--- config.mk ---
export PLATFORM = asap7
export DESIGN_NAME = similarity_bundle_kernel
export DESIGN_NICKNAME = d
export VERILOG_FILES = /design/src/rtl/similarity_bundle_kernel.sv
export SDC_FILE = /design/constraint.sdc
export NUM_CORES = 1
export LEC_CHECK = 0
export ABC_AREA = 0
export BUFFER_PORTS_ARGS = -buffer_cell BUFx2_ASAP7_75t_R
export CELL_PAD_IN_SITES_DETAIL_PLACEMENT = 0
export CELL_PAD_IN_SITES_GLOBAL_PLACEMENT = 2
export CORE_MARGIN = 1.2
export CORE_UTILIZATION = 36
export CORNER = BC
export CTS_BUF_LIST = BUFx4_ASAP7_75t_R BUFx8_ASAP7_75t_R
export CTS_CLUSTER_SIZE = 30
export DETAILED_ROUTE_END_ITERATION = 8
export PLACE_DENSITY = 0.82
export SLEW_MARGIN = 5
export SYNTH_ARGS = -nofsm -noshare
export SYNTH_HDL_FRONTEND = slang
export SYNTH_SLANG_ARGS = --single-unit
export TNS_END_PERCENT = 30
--- constraint.sdc ---
# times in ps, capacitances in fF
create_clock -name clk -period 500 [get_ports clk]
set_input_delay 50 -clock clk [delete_from_list [all_inputs] [get_ports clk]]
set_output_delay 50 -clock clk [all_outputs]
set_load 2 [all_outputs]
--- src/rtl/similarity_bundle_kernel.sv ---
// Streaming similarity kernel: accumulates popcount(A), popcount(B) and
// popcount(A&B) over an interleaved A0,B0,A1,B1,... hypervector word stream.
module similarity_bundle_kernel #(
  parameter int HV_DATA_WIDTH = 32,
  parameter int PC_WIDTH      = $clog2(HV_DATA_WIDTH) + 1
) (
  input  logic                     clk,
  input  logic                     reset,
  input  logic                     valid,
  input  logic                     first,
  input  logic                     last,
  input  logic [HV_DATA_WIDTH-1:0] data_in,
  output logic                     ready,
  output logic                     done,
  output logic [HV_DATA_WIDTH-1:0] AA_out,
  output logic [HV_DATA_WIDTH-1:0] BB_out,
  output logic [HV_DATA_WIDTH-1:0] AB_out,
  output logic                     err
);

  typedef enum logic [1:0] {S_IDLE, S_ACC_A, S_ACC_B, S_FLUSH} state_t;

  state_t                   state_q;
  logic                     done_q, err_q;
  logic                     s1_valid_q, s1_isa_q, s1_first_q;
  logic [HV_DATA_WIDTH-1:0] a_reg_q;
  logic [PC_WIDTH-1:0]      pc_a_q, pc_b_q, pc_ab_q;
  logic [HV_DATA_WIDTH-1:0] aa_q, bb_q, ab_q, aa_d, bb_d, ab_d;
  logic                     accept;

  function automatic logic [PC_WIDTH-1:0] popcnt(input logic [HV_DATA_WIDTH-1:0] v);
    logic [PC_WIDTH-1:0] c;
    c = '0;
    for (int i = 0; i < HV_DATA_WIDTH; i++) c = c + PC_WIDTH'(v[i]);
    return c;
  endfunction

  assign ready  = (state_q != S_FLUSH);
  assign accept = valid && ready;

  // Control FSM plus stage 1; the state itself encodes the A/B phase.
  always_ff @(posedge clk or posedge reset) begin
    if (reset) begin
      state_q    <= S_IDLE;
      done_q     <= 1'b1;
      err_q      <= 1'b0;
      s1_valid_q <= 1'b0;
      s1_isa_q   <= 1'b0;
      s1_first_q <= 1'b0;
      a_reg_q    <= '0;
      pc_a_q     <= '0;
      pc_b_q     <= '0;
      pc_ab_q    <= '0;
    end else begin
      s1_valid_q <= 1'b0;
      case (state_q)
        S_IDLE: begin
          // done re-asserts on the first idle edge after a flush, so it
          // trails the final accumulate by one cycle.
          done_q <= !(accept && first);
          if (accept) begin
            if (first) begin
              err_q      <= last;
              state_q    <= S_ACC_B;
              s1_valid_q <= 1'b1;
              s1_isa_q   <= 1'b1;
              s1_first_q <= 1'b1;
              a_reg_q    <= data_in;
              pc_a_q     <= popcnt(data_in);
            end else begin
              err_q <= 1'b1;
            end
          end
        end
        S_ACC_A: begin
          if (accept) begin
            if (first || last) err_q <= 1'b1;
            state_q    <= S_ACC_B;
            s1_valid_q <= 1'b1;
            s1_isa_q   <= 1'b1;
            s1_first_q <= first;
            a_reg_q    <= data_in;
            pc_a_q     <= popcnt(data_in);
          end
        end
        S_ACC_B: begin
          if (accept) begin
            s1_valid_q <= 1'b1;
            if (first) begin
              err_q      <= 1'b1;
              state_q    <= S_ACC_B;
              s1_isa_q   <= 1'b1;
              s1_first_q <= 1'b1;
              a_reg_q    <= data_in;
              pc_a_q     <= popcnt(data_in);
            end else begin
              state_q    <= last ? S_FLUSH : S_ACC_A;
              s1_isa_q   <= 1'b0;
              s1_first_q <= 1'b0;
              pc_b_q     <= popcnt(data_in);
              pc_ab_q    <= popcnt(a_reg_q & data_in);
            end
          end
        end
        S_FLUSH: state_q <= S_IDLE;
        default: state_q <= S_IDLE;
      endcase
    end
  end

  always_comb begin
    aa_d = aa_q;
    bb_d = bb_q;
    ab_d = ab_q;
    if (s1_valid_q) begin
      if (s1_isa_q && s1_first_q) begin
        aa_d = HV_DATA_WIDTH'(pc_a_q);
        bb_d = '0;
        ab_d = '0;
      end else if (s1_isa_q) begin
        aa_d = aa_q + HV_DATA_WIDTH'(pc_a_q);
      end else begin
        bb_d = bb_q + HV_DATA_WIDTH'(pc_b_q);
        ab_d = ab_q + HV_DATA_WIDTH'(pc_ab_q);
      end
    end
  end

  always_ff @(posedge clk or posedge reset) begin
    if (reset) begin
      aa_q <= '0;
      bb_q <= '0;
      ab_q <= '0;
    end else begin
      aa_q <= aa_d;
      bb_q <= bb_d;
      ab_q <= ab_d;
    end
  end

  assign done   = done_q;
  assign err    = err_q;
  assign AA_out = aa_q;
  assign BB_out = bb_q;
  assign AB_out = ab_q;

endmodule

==> key figures, run 1 <==
Clock network
  – TritonCTS buffer count: 17
  – H-tree depth: 4
  – CTS sink count: 153
  – CTS Buffer Depth: 2
  – Reg clk slew, reported paths: 13 ps
  – Clock tree from TritonCTS: done
  – CTS root buf: BUFx4
  – Clock Latency Late Sink: 62 ps

Worst setup path
  – Largest stage delay, worst path: 44 ps
  – FF-to-FF End: pc_ab_q[3]
  – WP buf/inv: 8
  – Worst path slowest cell: DFFASRHQNx1
  – Origin of the critical flop-to-flop path: a_reg_q[3]
  – Worst setup SP type: flip-flop
  – Worst setup EP type: flip-flop
  – Critical path cell sequence: INVx1 > AND2x2 > FAx1 > INVx1 > FAx1 > INVx1 > FAx1 > INVx1 > FAx1 > INVx1 > FAx1 > INVx1 > FAx1 > INVx1 > AND3x2 > FAx1 > INVx1 > FAx1 > XNOR2x2 > XNOR2x2 > AO21x1
  – Cell family with most CP delay: adder cells
  – Critical Path RT: 545 ps
  – Worst Path Max Fanout: 2
  – Crit path arrival time: 544 ps
  – Reg2Reg Setup Slack: 0.06 ps
  – Worst reg2reg path depth: 21
  – Critical path class: reg -> reg

Run status
  – Status: finished, final reports clean

Pwr
  – Combinational fraction of design power: 0.675
  – Sw frac: 0.4329
  – Sequential Power Share: 0.201
  – Pwr Density: 18880 mW/mm^2
  – Clock power share: 0.124
  – Switching power of the nets: 1347 uW
  – Worst VDD drop: 0.01053 V
  – Power after layout: 3113 uW
  – Leakage: 0.08638 uW
  – Internal: 1765 uW

Layout
  – Ant. Diodes: 0
  – Post-route insts no fill: 1471
  – FILL cells: 2035
  – Area Growth Syn to Fin: 18.58%
  – Final nets: 1409
  – Share of cells above drive strength 1: 0.3203

Logic synthesis
  – Synth Cell Area: 139.1 um^2
  – Synth Flop Type: DFFASRHQNx1
  – Synth area leader: DFFASRHQNx1
  – Unique cell type count in the Yosys netlist: 36
  – Sequential-to-total area share from yosys stat: 0.4171
  – Post-synth top area share: 0.4171
  – Mapped Avg Cell Area: 0.1373 um^2
  – Flops & latches, synth: 153
  – Largest cells by area after synthesis: DFFASRHQNx1 (42%), FAx1 (8.4%), INVx1 (6.9%)
  – Synth warnings: 1
  – Cells after synthesis: 1013
  – Most frequent cell after synthesis: INVx1
  – Async SR Flop Fraction: 1.000
  – Post-synth top cells: INVx1 (220), DFFASRHQNx1 (153), NAND2x1 (60)

Place
  – Placed cells: 1424
  – PortBufs: 135
  – Pre-CTS setup slack: -35.37 ps
  – Placer Congestion: 0.5430
  – Dpl hpwl: 2190 um

Floorplanning
  – Die width: 22.05 um
  – Top-Level Pins: 136
  – Row cnt: 72
  – Die area: 486.4 um^2
  – DIE HEIGHT: 22.05 um
  – Initial core utilization: 0.3649
  – Area of the core: 381.1 um^2

Global routing
  – Vias in the first global route: 8867
  – Grt total ovfl: 0
  – GRT Overall Usage: 0.07305
  – Pin count of the biggest net entering global routing: 83
  – Global-route wire length before repair: 4542 um

Timing
  – Fin Hold WS: 5.242 ps
  – Fmax: 2000 MHz
  – Period Utilization, post-route: 0.9999
  – Final Hold Viols: 0
  – Fin worst setup slack: 0.05879 ps
  – RSZ-0062 raised after global routing: true
  – Slew margin rel.: 0.4423
  – Slew at the pin closest to its max-slew limit: 178.4 ps
  – Final min period: 499.9 ps
  – Total Negative Setup Slacks: 0 ps
  – Final clock skew: 4.228 ps
  – Setup violators final: 0
  – Final slew viol count: 0

Detailed routing
  – Drt via density: 6.419
  – DRT Wirelength: 2851 um
  – Vias: 9442
  – Wire length per cell: 1.938 um
  – Final ANT Viol Nets: 0
  – # DRC: 0
  – First-pass DRT Iterations: 4
  – 1st-iter DRT viols: 198

Min path
  – Hold endpoint: a_reg_q[10]
  – Hold_sp: data_in[10]
  – Worst Hold Depth: 2
  – Hold WC Path Type: in -> reg

Flow run
  – Max-cap violations: 0
metrics by stage:
step / instance area (um^2) / util
3_5_place_dp: 158.6 / 0.4163
2_1_floorplan: 145.7 / -
6_report: 164.9 / 0.4327
4_1_cts: 163.2 / 0.4283
3_3_place_gp: 158.6 / 0.4163
5_1_grt: 164.9 / 0.4327
flip-flops by register name, indices dropped and copies added (netlist names), 2 cells and up:
| register | flops |
|---|---|
| pc_a_q | 6 |
| state_q | 2 |
| a_reg_q | 32 |
| AA_out | 32 |
| AB_out | 32 |
| BB_out | 32 |
| pc_b_q | 6 |
| pc_ab_q | 6 |
worst register-to-register path: cells and delay by family, from the launching register on:
kind / cells / stage delay, ps
simple gates: 2 / 42
compound gates: 1 / 13
xor+xnor: 2 / 46
buf+inv: 8 / 103
fa+ha+maj: 8 / 237
flops: 1 / 44
cell families (layout without fill, tap and decap cells):
logic type	count (synthesis)	in the layout	share of synthesized area
other	1	153	0.0003145
AO/OA/AOI/OAI	176	176	0.1366
buffers and inverters	258	420	0.08954
adder cells (fa/ha/maj)	75	75	0.1007
AND/OR/NAND/NOR	302	302	0.2003
XOR/XNOR	48	48	0.05557
flip-flops	153	153	0.4171
final cells by class:
cell class,instances,area [um^2],share of cell area
Clock buffer,25,4.082,0.02476
Clock inverter,6,0.4666,0.002829
Inverter,220,9.652,0.05853
Multi-Input combinational cell,601,68.58,0.4159
Sequential cell,153,58.00,0.3517
Tap cell,144,4.199,0.02546
Tie cell,153,6.692,0.04058
Timing Repair Buffer,169,13.22,0.08019
what timing repair did:
| item | in CTS | in global routing |
|---|---|---|
| resized for setup | 0 | 1 |
| setup endpoints to repair | 1 | 4 |
| hold endpoints to repair | 0 | 28 |
| setup buffers | 0 | 2 |
| cloned | 0 | 0 |
| pin swaps | 0 | 9 |
| hold buffers | 0 | 12 |
power by group through the flow:
stage | sequential [uW] | clock [uW] | combinational (uW)
2_1_floorplan | 604 | 0 | 1890
3_3_place_gp | 635 | 0 | 2070
3_5_place_dp | 635 | 0 | 2080
4_1_cts | 628 | 394 | 2080
5_1_grt | 635 | 411 | 2200
6_report | 626 | 387 | 2100
cell usage in the layout, fill, tap and decap left out, types with 2 or more instances in the layout:
cell / synthesis / routed
AND2x2: 51 / 51
AND3x1: 42 / 41
AND3x2: 1 / 2
AND4x1: 6 / 6
AO21x1: 35 / 35
AO22x1: 4 / 4
AO32x1: 7 / 7
AOI21x1: 12 / 12
BUFx16f: 0 / 2
BUFx2: 36 / 147
BUFx3: 1 / 18
BUFx4: 0 / 4
BUFx6f: 0 / 2
BUFx8: 0 / 21
DFFASRHQNx1: 153 / 153
FAx1: 57 / 57
INVx1: 220 / 219
INVx3: 0 / 4
MAJx2: 18 / 18
NAND2x1: 60 / 60
NOR2x1: 30 / 30
NOR3x1: 4 / 4
OA211x2: 15 / 15
OA21x2: 57 / 57
OAI21x1: 40 / 40
OAI22x1: 4 / 4
OR2x2: 20 / 20
OR3x1: 44 / 44
OR3x2: 4 / 4
OR3x4: 5 / 5
OR4x1: 18 / 18
OR4x2: 4 / 4
OR5x1: 12 / 12
TIEHIx1: 1 / 153
XNOR2x1: 2 / 2
XNOR2x2: 39 / 39
XOR2x2: 7 / 7
metal layers:
| layer | wire, um | GRT usage |
|---|---|---|
| M2 | 1177 | 0.1685 |
| M5 | 69 | 0.01616 |
| M3 | 1419 | 0.1487 |
| M6 | 0 | 0 |
| M7 | 0 | 0 |
| M4 | 185 | 0.02340 |
how the worst max path moves through the flow:
stage / cells past startpoint / start / end / slack (ps)
floorplan: 18 / data_in[25] / pc_a_q[3] / 0.5
detailed placement: 16 / data_in[1] / pc_a_q[3] / -35
CTS: 21 / a_reg_q[0] / pc_ab_q[3] / -4
global route: 21 / a_reg_q[3] / pc_ab_q[3] / -23
global placement: 16 / data_in[1] / pc_a_q[3] / -30
finish: 21 / a_reg_q[3] / pc_ab_q[3] / 0.06
Power figures use the tool's default switching activity.
==> run 2, diff against run 1 <==
Settings changed: CTS_BUF_LIST BUFx4_ASAP7_75t_R BUFx8_ASAP7_75t_R to BUFx4_ASAP7_75t_R BUFx8_ASAP7_75t_R BUFx16f_ASAP7_75t_R, PLACE_DENSITY 0.82 to 0.8.
==> run 2 against run 1 <==
  * The run now ends with setup timing unresolved
  * Count of clock-buffer cells in the layout down 4
  * Wire length grew 2.0%
  * Sequential power is essentially flat
  * Worst setup slack got worse by 0.67 ps
  * Critical path depth unchanged
  * Hold slack gained 0.22 ps
  * Sequential cell count unchanged
  * Clock skew is 2.6 ps higher
  * Utilization is 1.4 points higher
  * Largest power group unchanged
  * Via count increased by 2.9%
==> key figures, run 2 (synthesis results as in run 1) <==
Timing
  – Total Negative Setup Slacks: -0.6073 ps
  – Setup violators final: 1
  – Fin worst setup slack: -0.6073 ps
  – Final slew viol count: 0
  – Final Hold Viols: 0
  – Final clock skew: 6.864 ps
  – Period Utilization, post-route: 1.001
  – Slew at the pin closest to its max-slew limit: 183.2 ps
  – Fin Hold WS: 5.466 ps
  – RSZ-0062 raised after global routing: true
  – Slew margin rel.: 0.4275
  – Fmax: 1998 MHz
  – Final min period: 500.6 ps

Clock network
  – CTS root buf: BUFx4
  – Clock Latency Late Sink: 81 ps
  – Reg clk slew, reported paths: 12 ps
  – Clock tree from TritonCTS: done
  – CTS Buffer Depth: 2
  – H-tree depth: 4
  – CTS sink count: 153
  – TritonCTS buffer count: 17

Detailed routing
  – # DRC: 0
  – Wire length per cell: 1.910 um
  – Drt via density: 6.385
  – First-pass DRT Iterations: 4
  – 1st-iter DRT viols: 186
  – DRT Wirelength: 2907 um
  – Final ANT Viol Nets: 0
  – Vias: 9718

Layout
  – Area of the multi-input gates: 68.58 um^2
  – Final nets: 1459
  – Register Area: 58.00 um^2
  – Post-route cell area: 170.2 um^2
  – Commonest non-fill, non-tap cell in the layout: INVx1
  – Share of cells above drive strength 1: 0.3454
  – Most frequent cells in the layout: INVx1 (219), BUFx2 (199), DFFASRHQNx1 (153), TIEHIx1 (153), NAND2x1 (60)
  – FILL cells: 2074
  – Ant. Diodes: 0
  – Area Growth Syn to Fin: 22.36%

Worst setup path
  – Reg2Reg Setup Slack: -0.6 ps
  – Worst Path Max Fanout: 2
  – Critical path cell sequence: INVx1 > AND2x2 > FAx1 > INVx1 > FAx1 > INVx1 > FAx1 > INVx1 > FAx1 > INVx1 > FAx1 > INVx1 > FAx1 > INVx1 > AND3x2 > FAx1 > INVx1 > FAx1 > XNOR2x2 > XNOR2x2 > AO21x1
  – Worst setup endpoint: pc_ab_q[3]
  – Worst path slowest cell: DFFASRHQNx1
  – Worst setup SP type: flip-flop
  – Critical Path RT: 562 ps
  – Worst reg2reg path depth: 21
  – Critical path class: reg -> reg
  – Worst setup EP type: flip-flop
  – FF-to-FF End: pc_ab_q[3]
  – Largest stage delay, worst path: 45 ps
  – Origin of the critical flop-to-flop path: a_reg_q[3]
  – Crit. Startpoint: a_reg_q[3]
  – Crit path arrival time: 562 ps

Place
  – Placed cell area: 158.6 um^2
  – Placer Congestion: 0.5399
  – PortBufs: 135
  – Pre-CTS setup slack: -32.90 ps
  – Dpl hpwl: 2217 um

Min path
  – Hold WC Path Type: in -> reg
  – Worst Hold Depth: 3

Floorplanning
  – Die area: 486.4 um^2
  – DIE HEIGHT: 22.05 um
  – Top-Level Pins: 136
  – Row cnt: 72
  – Initial core utilization: 0.3649
  – Die width: 22.05 um
  – Area of the core: 381.1 um^2

Global routing
  – Vias in the first global route: 9148
  – Grt total ovfl: 0
  – Pin count of the biggest net entering global routing: 58
  – GRT Overall Usage: 0.07530
  – Global-route wire length before repair: 4725 um

Run status
  – Status: finished with violations
  – Failing checks: setup timing

Flow run
  – Max-cap violations: 0

Pwr
  – Worst VDD drop: 0.01029 V
  – Leakage: 0.09048 uW
  – Pwr Density: 19220 mW/mm^2
-- run 2: final cells by class --
type | instances | share of cell area
Tap cell | 144 | 0.02468
Timing Repair Buffer | 219 | 0.09622
Inverter | 220 | 0.05672
Clock inverter | 11 | 0.005141
Multi-Input combinational cell | 601 | 0.4031
Clock buffer | 21 | 0.03402
Sequential cell | 153 | 0.3408
Tie cell | 153 | 0.03933
-- run 2: stage by stage --
stage	utilization	cells	power [uW]
2_1_floorplan	-	1165	2491
3_3_place_gp	0.4163	1424	2702
3_5_place_dp	0.4163	1424	2711
4_1_cts	0.4459	1519	3296
5_1_grt	0.4465	1522	3419
6_report	0.4465	1522	3270
-- run 2: timing repair --
action,CTS,global route
setup endpoints to repair,2,4
setup buffers,0,2
hold buffers,63,1
resized for setup,0,1
pin swaps,1,7
hold endpoints to repair,37,1
-- run 2: routing by layer --
layer | global-route usage | routed length, um
M7 | 0 | 0
M6 | 0 | 0
M5 | 0.01699 | 64
M4 | 0.02228 | 196
M3 | 0.1535 | 1474
M2 | 0.1747 | 1172
-- run 2: worst min path at each step --
stage | endpoint | slack [ps] | startpoint
floorplan | AB_out[2] | 42 | AB_out[2]
global placement | BB_out[2] | 43 | BB_out[2]
detailed placement | BB_out[2] | 43 | BB_out[2]
CTS | a_reg_q[19] | 0.9 | data_in[19]
global route | a_reg_q[2] | 2 | data_in[2]
finish | a_reg_q[2] | 5 | data_in[2]
-- run 2: power by group --
group	switching [uW]	internal, uW
Sequential	126	501
Combinational	1040	1030
Clock	215	352
-- run 2: critical path: cells and delay by family (launching register included) --
family	cells	cell delay [ps]
fa+ha+maj	8	235
buf+inv	8	103
xor+xnor	2	45
flops	1	45
simple gates	2	40
compound gates	1	13
==> run 3, diff against run 2 <==
Settings changed: CORE_ASPECT_RATIO set to 1.5, GPL_ROUTABILITY_DRIVEN set to 0, PLACE_DENSITY 0.8 to 0.81.
==> run 3 against run 2 <==
  * The flow still finishes with violations (setup timing)
  * Non-clock buffer count down 61
  * Clock skew fell by 1.8 ps
  * Combinational power about the same
  * Final area decreased by 1.7%
  * Power rose by 0.59%
  * Wire length is 1.3% lower
  * Die area up 0.40%
  * Worst setup slack lost 2.7 ps
  * Clock power about the same
  * Maximum frequency down 0.54%
  * Sequential cell count stayed put
  * Via count fell by 3.9%
  * Critical endpoint unchanged
==> key figures, run 3 (synthesis results as in run 1) <==
Global routing
  – Vias in the first global route: 8930
  – GRT Overall Usage: 0.07279
  – Grt total ovfl: 0
  – Pin count of the biggest net entering global routing: 78
  – Global-route wire length before repair: 4584 um

Clock network
  – Reg clk slew, reported paths: 12 ps
  – Clock Latency Late Sink: 62 ps
  – Clock tree from TritonCTS: done
  – CTS root buf: BUFx8
  – H-tree depth: 4
  – CTS sink count: 153
  – CTS Buffer Depth: 2
  – TritonCTS buffer count: 17

Run status
  – Status: finished with violations
  – Failing checks: setup timing

Timing
  – Setup violators final: 1
  – Fmax: 1987 MHz
  – Fin worst setup slack: -3.346 ps
  – Final Hold Viols: 0
  – Slew margin rel.: 0.4381
  – Final slew viol count: 0
  – Final min period: 503.3 ps
  – Slew at the pin closest to its max-slew limit: 179.8 ps
  – Period Utilization, post-route: 1.007
  – RSZ-0062 raised after global routing: true
  – Final clock skew: 5.094 ps

Layout
  – Area Growth Syn to Fin: 20.29%
  – Core Util, Final: 0.4405
  – Ant. Diodes: 0
  – Most frequent cells in the layout: INVx1 (219), DFFASRHQNx1 (153), TIEHIx1 (153)
  – Share of cells above drive strength 1: 0.3151
  – Post-route insts no fill: 1493
  – Final nets: 1398
  – Commonest non-fill, non-tap cell in the layout: INVx1

Detailed routing
  – First-pass DRT Iterations: 3
  – 1st-iter DRT viols: 183
  – Final ANT Viol Nets: 0
  – DRT Wirelength: 2869 um
  – Vias: 9343
  – # DRC: 0
  – Wire length per cell: 1.922 um
  – Drt via density: 6.258

Pwr
  – Combinational fraction of design power: 0.638
  – Power after layout: 3289 uW
  – Switching power of the nets: 1406 uW
  – Internal: 1883 uW
  – Pwr Density: 19660 mW/mm^2
  – Sequential Power Share: 0.190
  – Worst VDD drop: 0.01137 V
  – Leakage: 0.08807 uW
  – Clock power share: 0.172
  – Sw frac: 0.4274

Worst setup path
  – WP buf/inv: 8
  – Critical path cell sequence: INVx1 > AND2x2 > FAx1 > INVx1 > FAx1 > INVx1 > FAx1 > INVx1 > FAx1 > INVx1 > FAx1 > INVx1 > FAx1 > INVx1 > AND3x2 > FAx1 > INVx1 > FAx1 > XNOR2x2 > XNOR2x2 > AO21x1
  – Worst path slowest cell: DFFASRHQNx1
  – Critical Path RT: 544 ps
  – Worst setup EP type: flip-flop
  – Critical path class: reg -> reg
  – Worst setup SP type: flip-flop
  – Cell family with most CP delay: adder cells
  – Worst Path Max Fanout: 2
  – Largest stage delay, worst path: 44 ps
  – Crit path arrival time: 548 ps

Flow run
  – Max-cap violations: 0

Floorplanning
  – Top-Level Pins: 136
  – Initial core utilization: 0.3662
  – Die area: 488.3 um^2
  – Row cnt: 88
  – Area of the core: 379.8 um^2
  – DIE HEIGHT: 26.47 um
  – Die width: 18.45 um

Min path
  – Hold WC Path Type: in -> reg

Place
  – Placed cells: 1458
  – PortBufs: 135
  – Dpl hpwl: 2198 um
  – Pre-CTS setup slack: -37.55 ps
-- run 3: changes by cell type in the layout (fill, tap and decap cells not counted), sizes merged --
cell,change
CKINVDC,+2
BUF,-64
INV,+1
-- run 3: power groups by stage --
stage / Sequential (uW) / Combinational (uW) / Clock, uW
floorplan: 604 / 1890 / 0
global placement: 634 / 2070 / 0
detailed placement: 635 / 2080 / 0
CTS: 629 / 2090 / 575
global route: 636 / 2190 / 590
finish: 626 / 2100 / 565
-- run 3: cell type report --
cell class	count	area, um^2
Fill cell	2047	212.5
Multi-Input combinational cell	601	68.58
Sequential cell	153	58.00
Timing Repair Buffer	158	11.97
Inverter	220	9.652
Tie cell	153	6.692
Clock buffer	18	5.482
Tap cell	176	5.132
Clock inverter	14	1.764
-- run 3: final timing paths --
path	start	end	slack (ps)	cells past startpoint
worst max-delay path	a_reg_q[1]	pc_ab_q[3]	-3	21
worst min-delay path	data_in[5]	a_reg_q[5]	3	2
worst max register to register	a_reg_q[1]	pc_ab_q[3]	-3	21
worst min register to register	BB_out[2]	BB_out[2]	44	1
max in group asynchronous	reset	AB_out[28]	366	3
min in group asynchronous	reset	a_reg_q[23]	28	2
-- run 3: what timing repair did --
item | in CTS | in global routing
setup buffers | 0 | 3
setup endpoints to repair | 1 | 5
hold buffers | 0 | 0
pin swaps | 0 | 13
resized for setup | 0 | 1
-- run 3: layer usage --
metal,GRT usage,vias up,routed length [um]
M7,0,-,0
M6,0,0,0
M5,0.01778,0,63
M4,0.02607,65,207
M3,0.1548,368,1513
M2,0.1560,5378,1084
M1,-,3532,-
-- run 3: metrics by stage --
stage | TNS (ps) | hold slack [ps] | area, um^2
after floorplan | 0 | 41.77 | 145.7
after global placement | -270.7 | 43.18 | 159.8
after detailed placement | -295.2 | 43.52 | 159.8
after CTS | -6.148 | 1.781 | 167.0
after global routing | -65.41 | 0.5360 | 167.3
final | -3.346 | 3.159 | 167.3
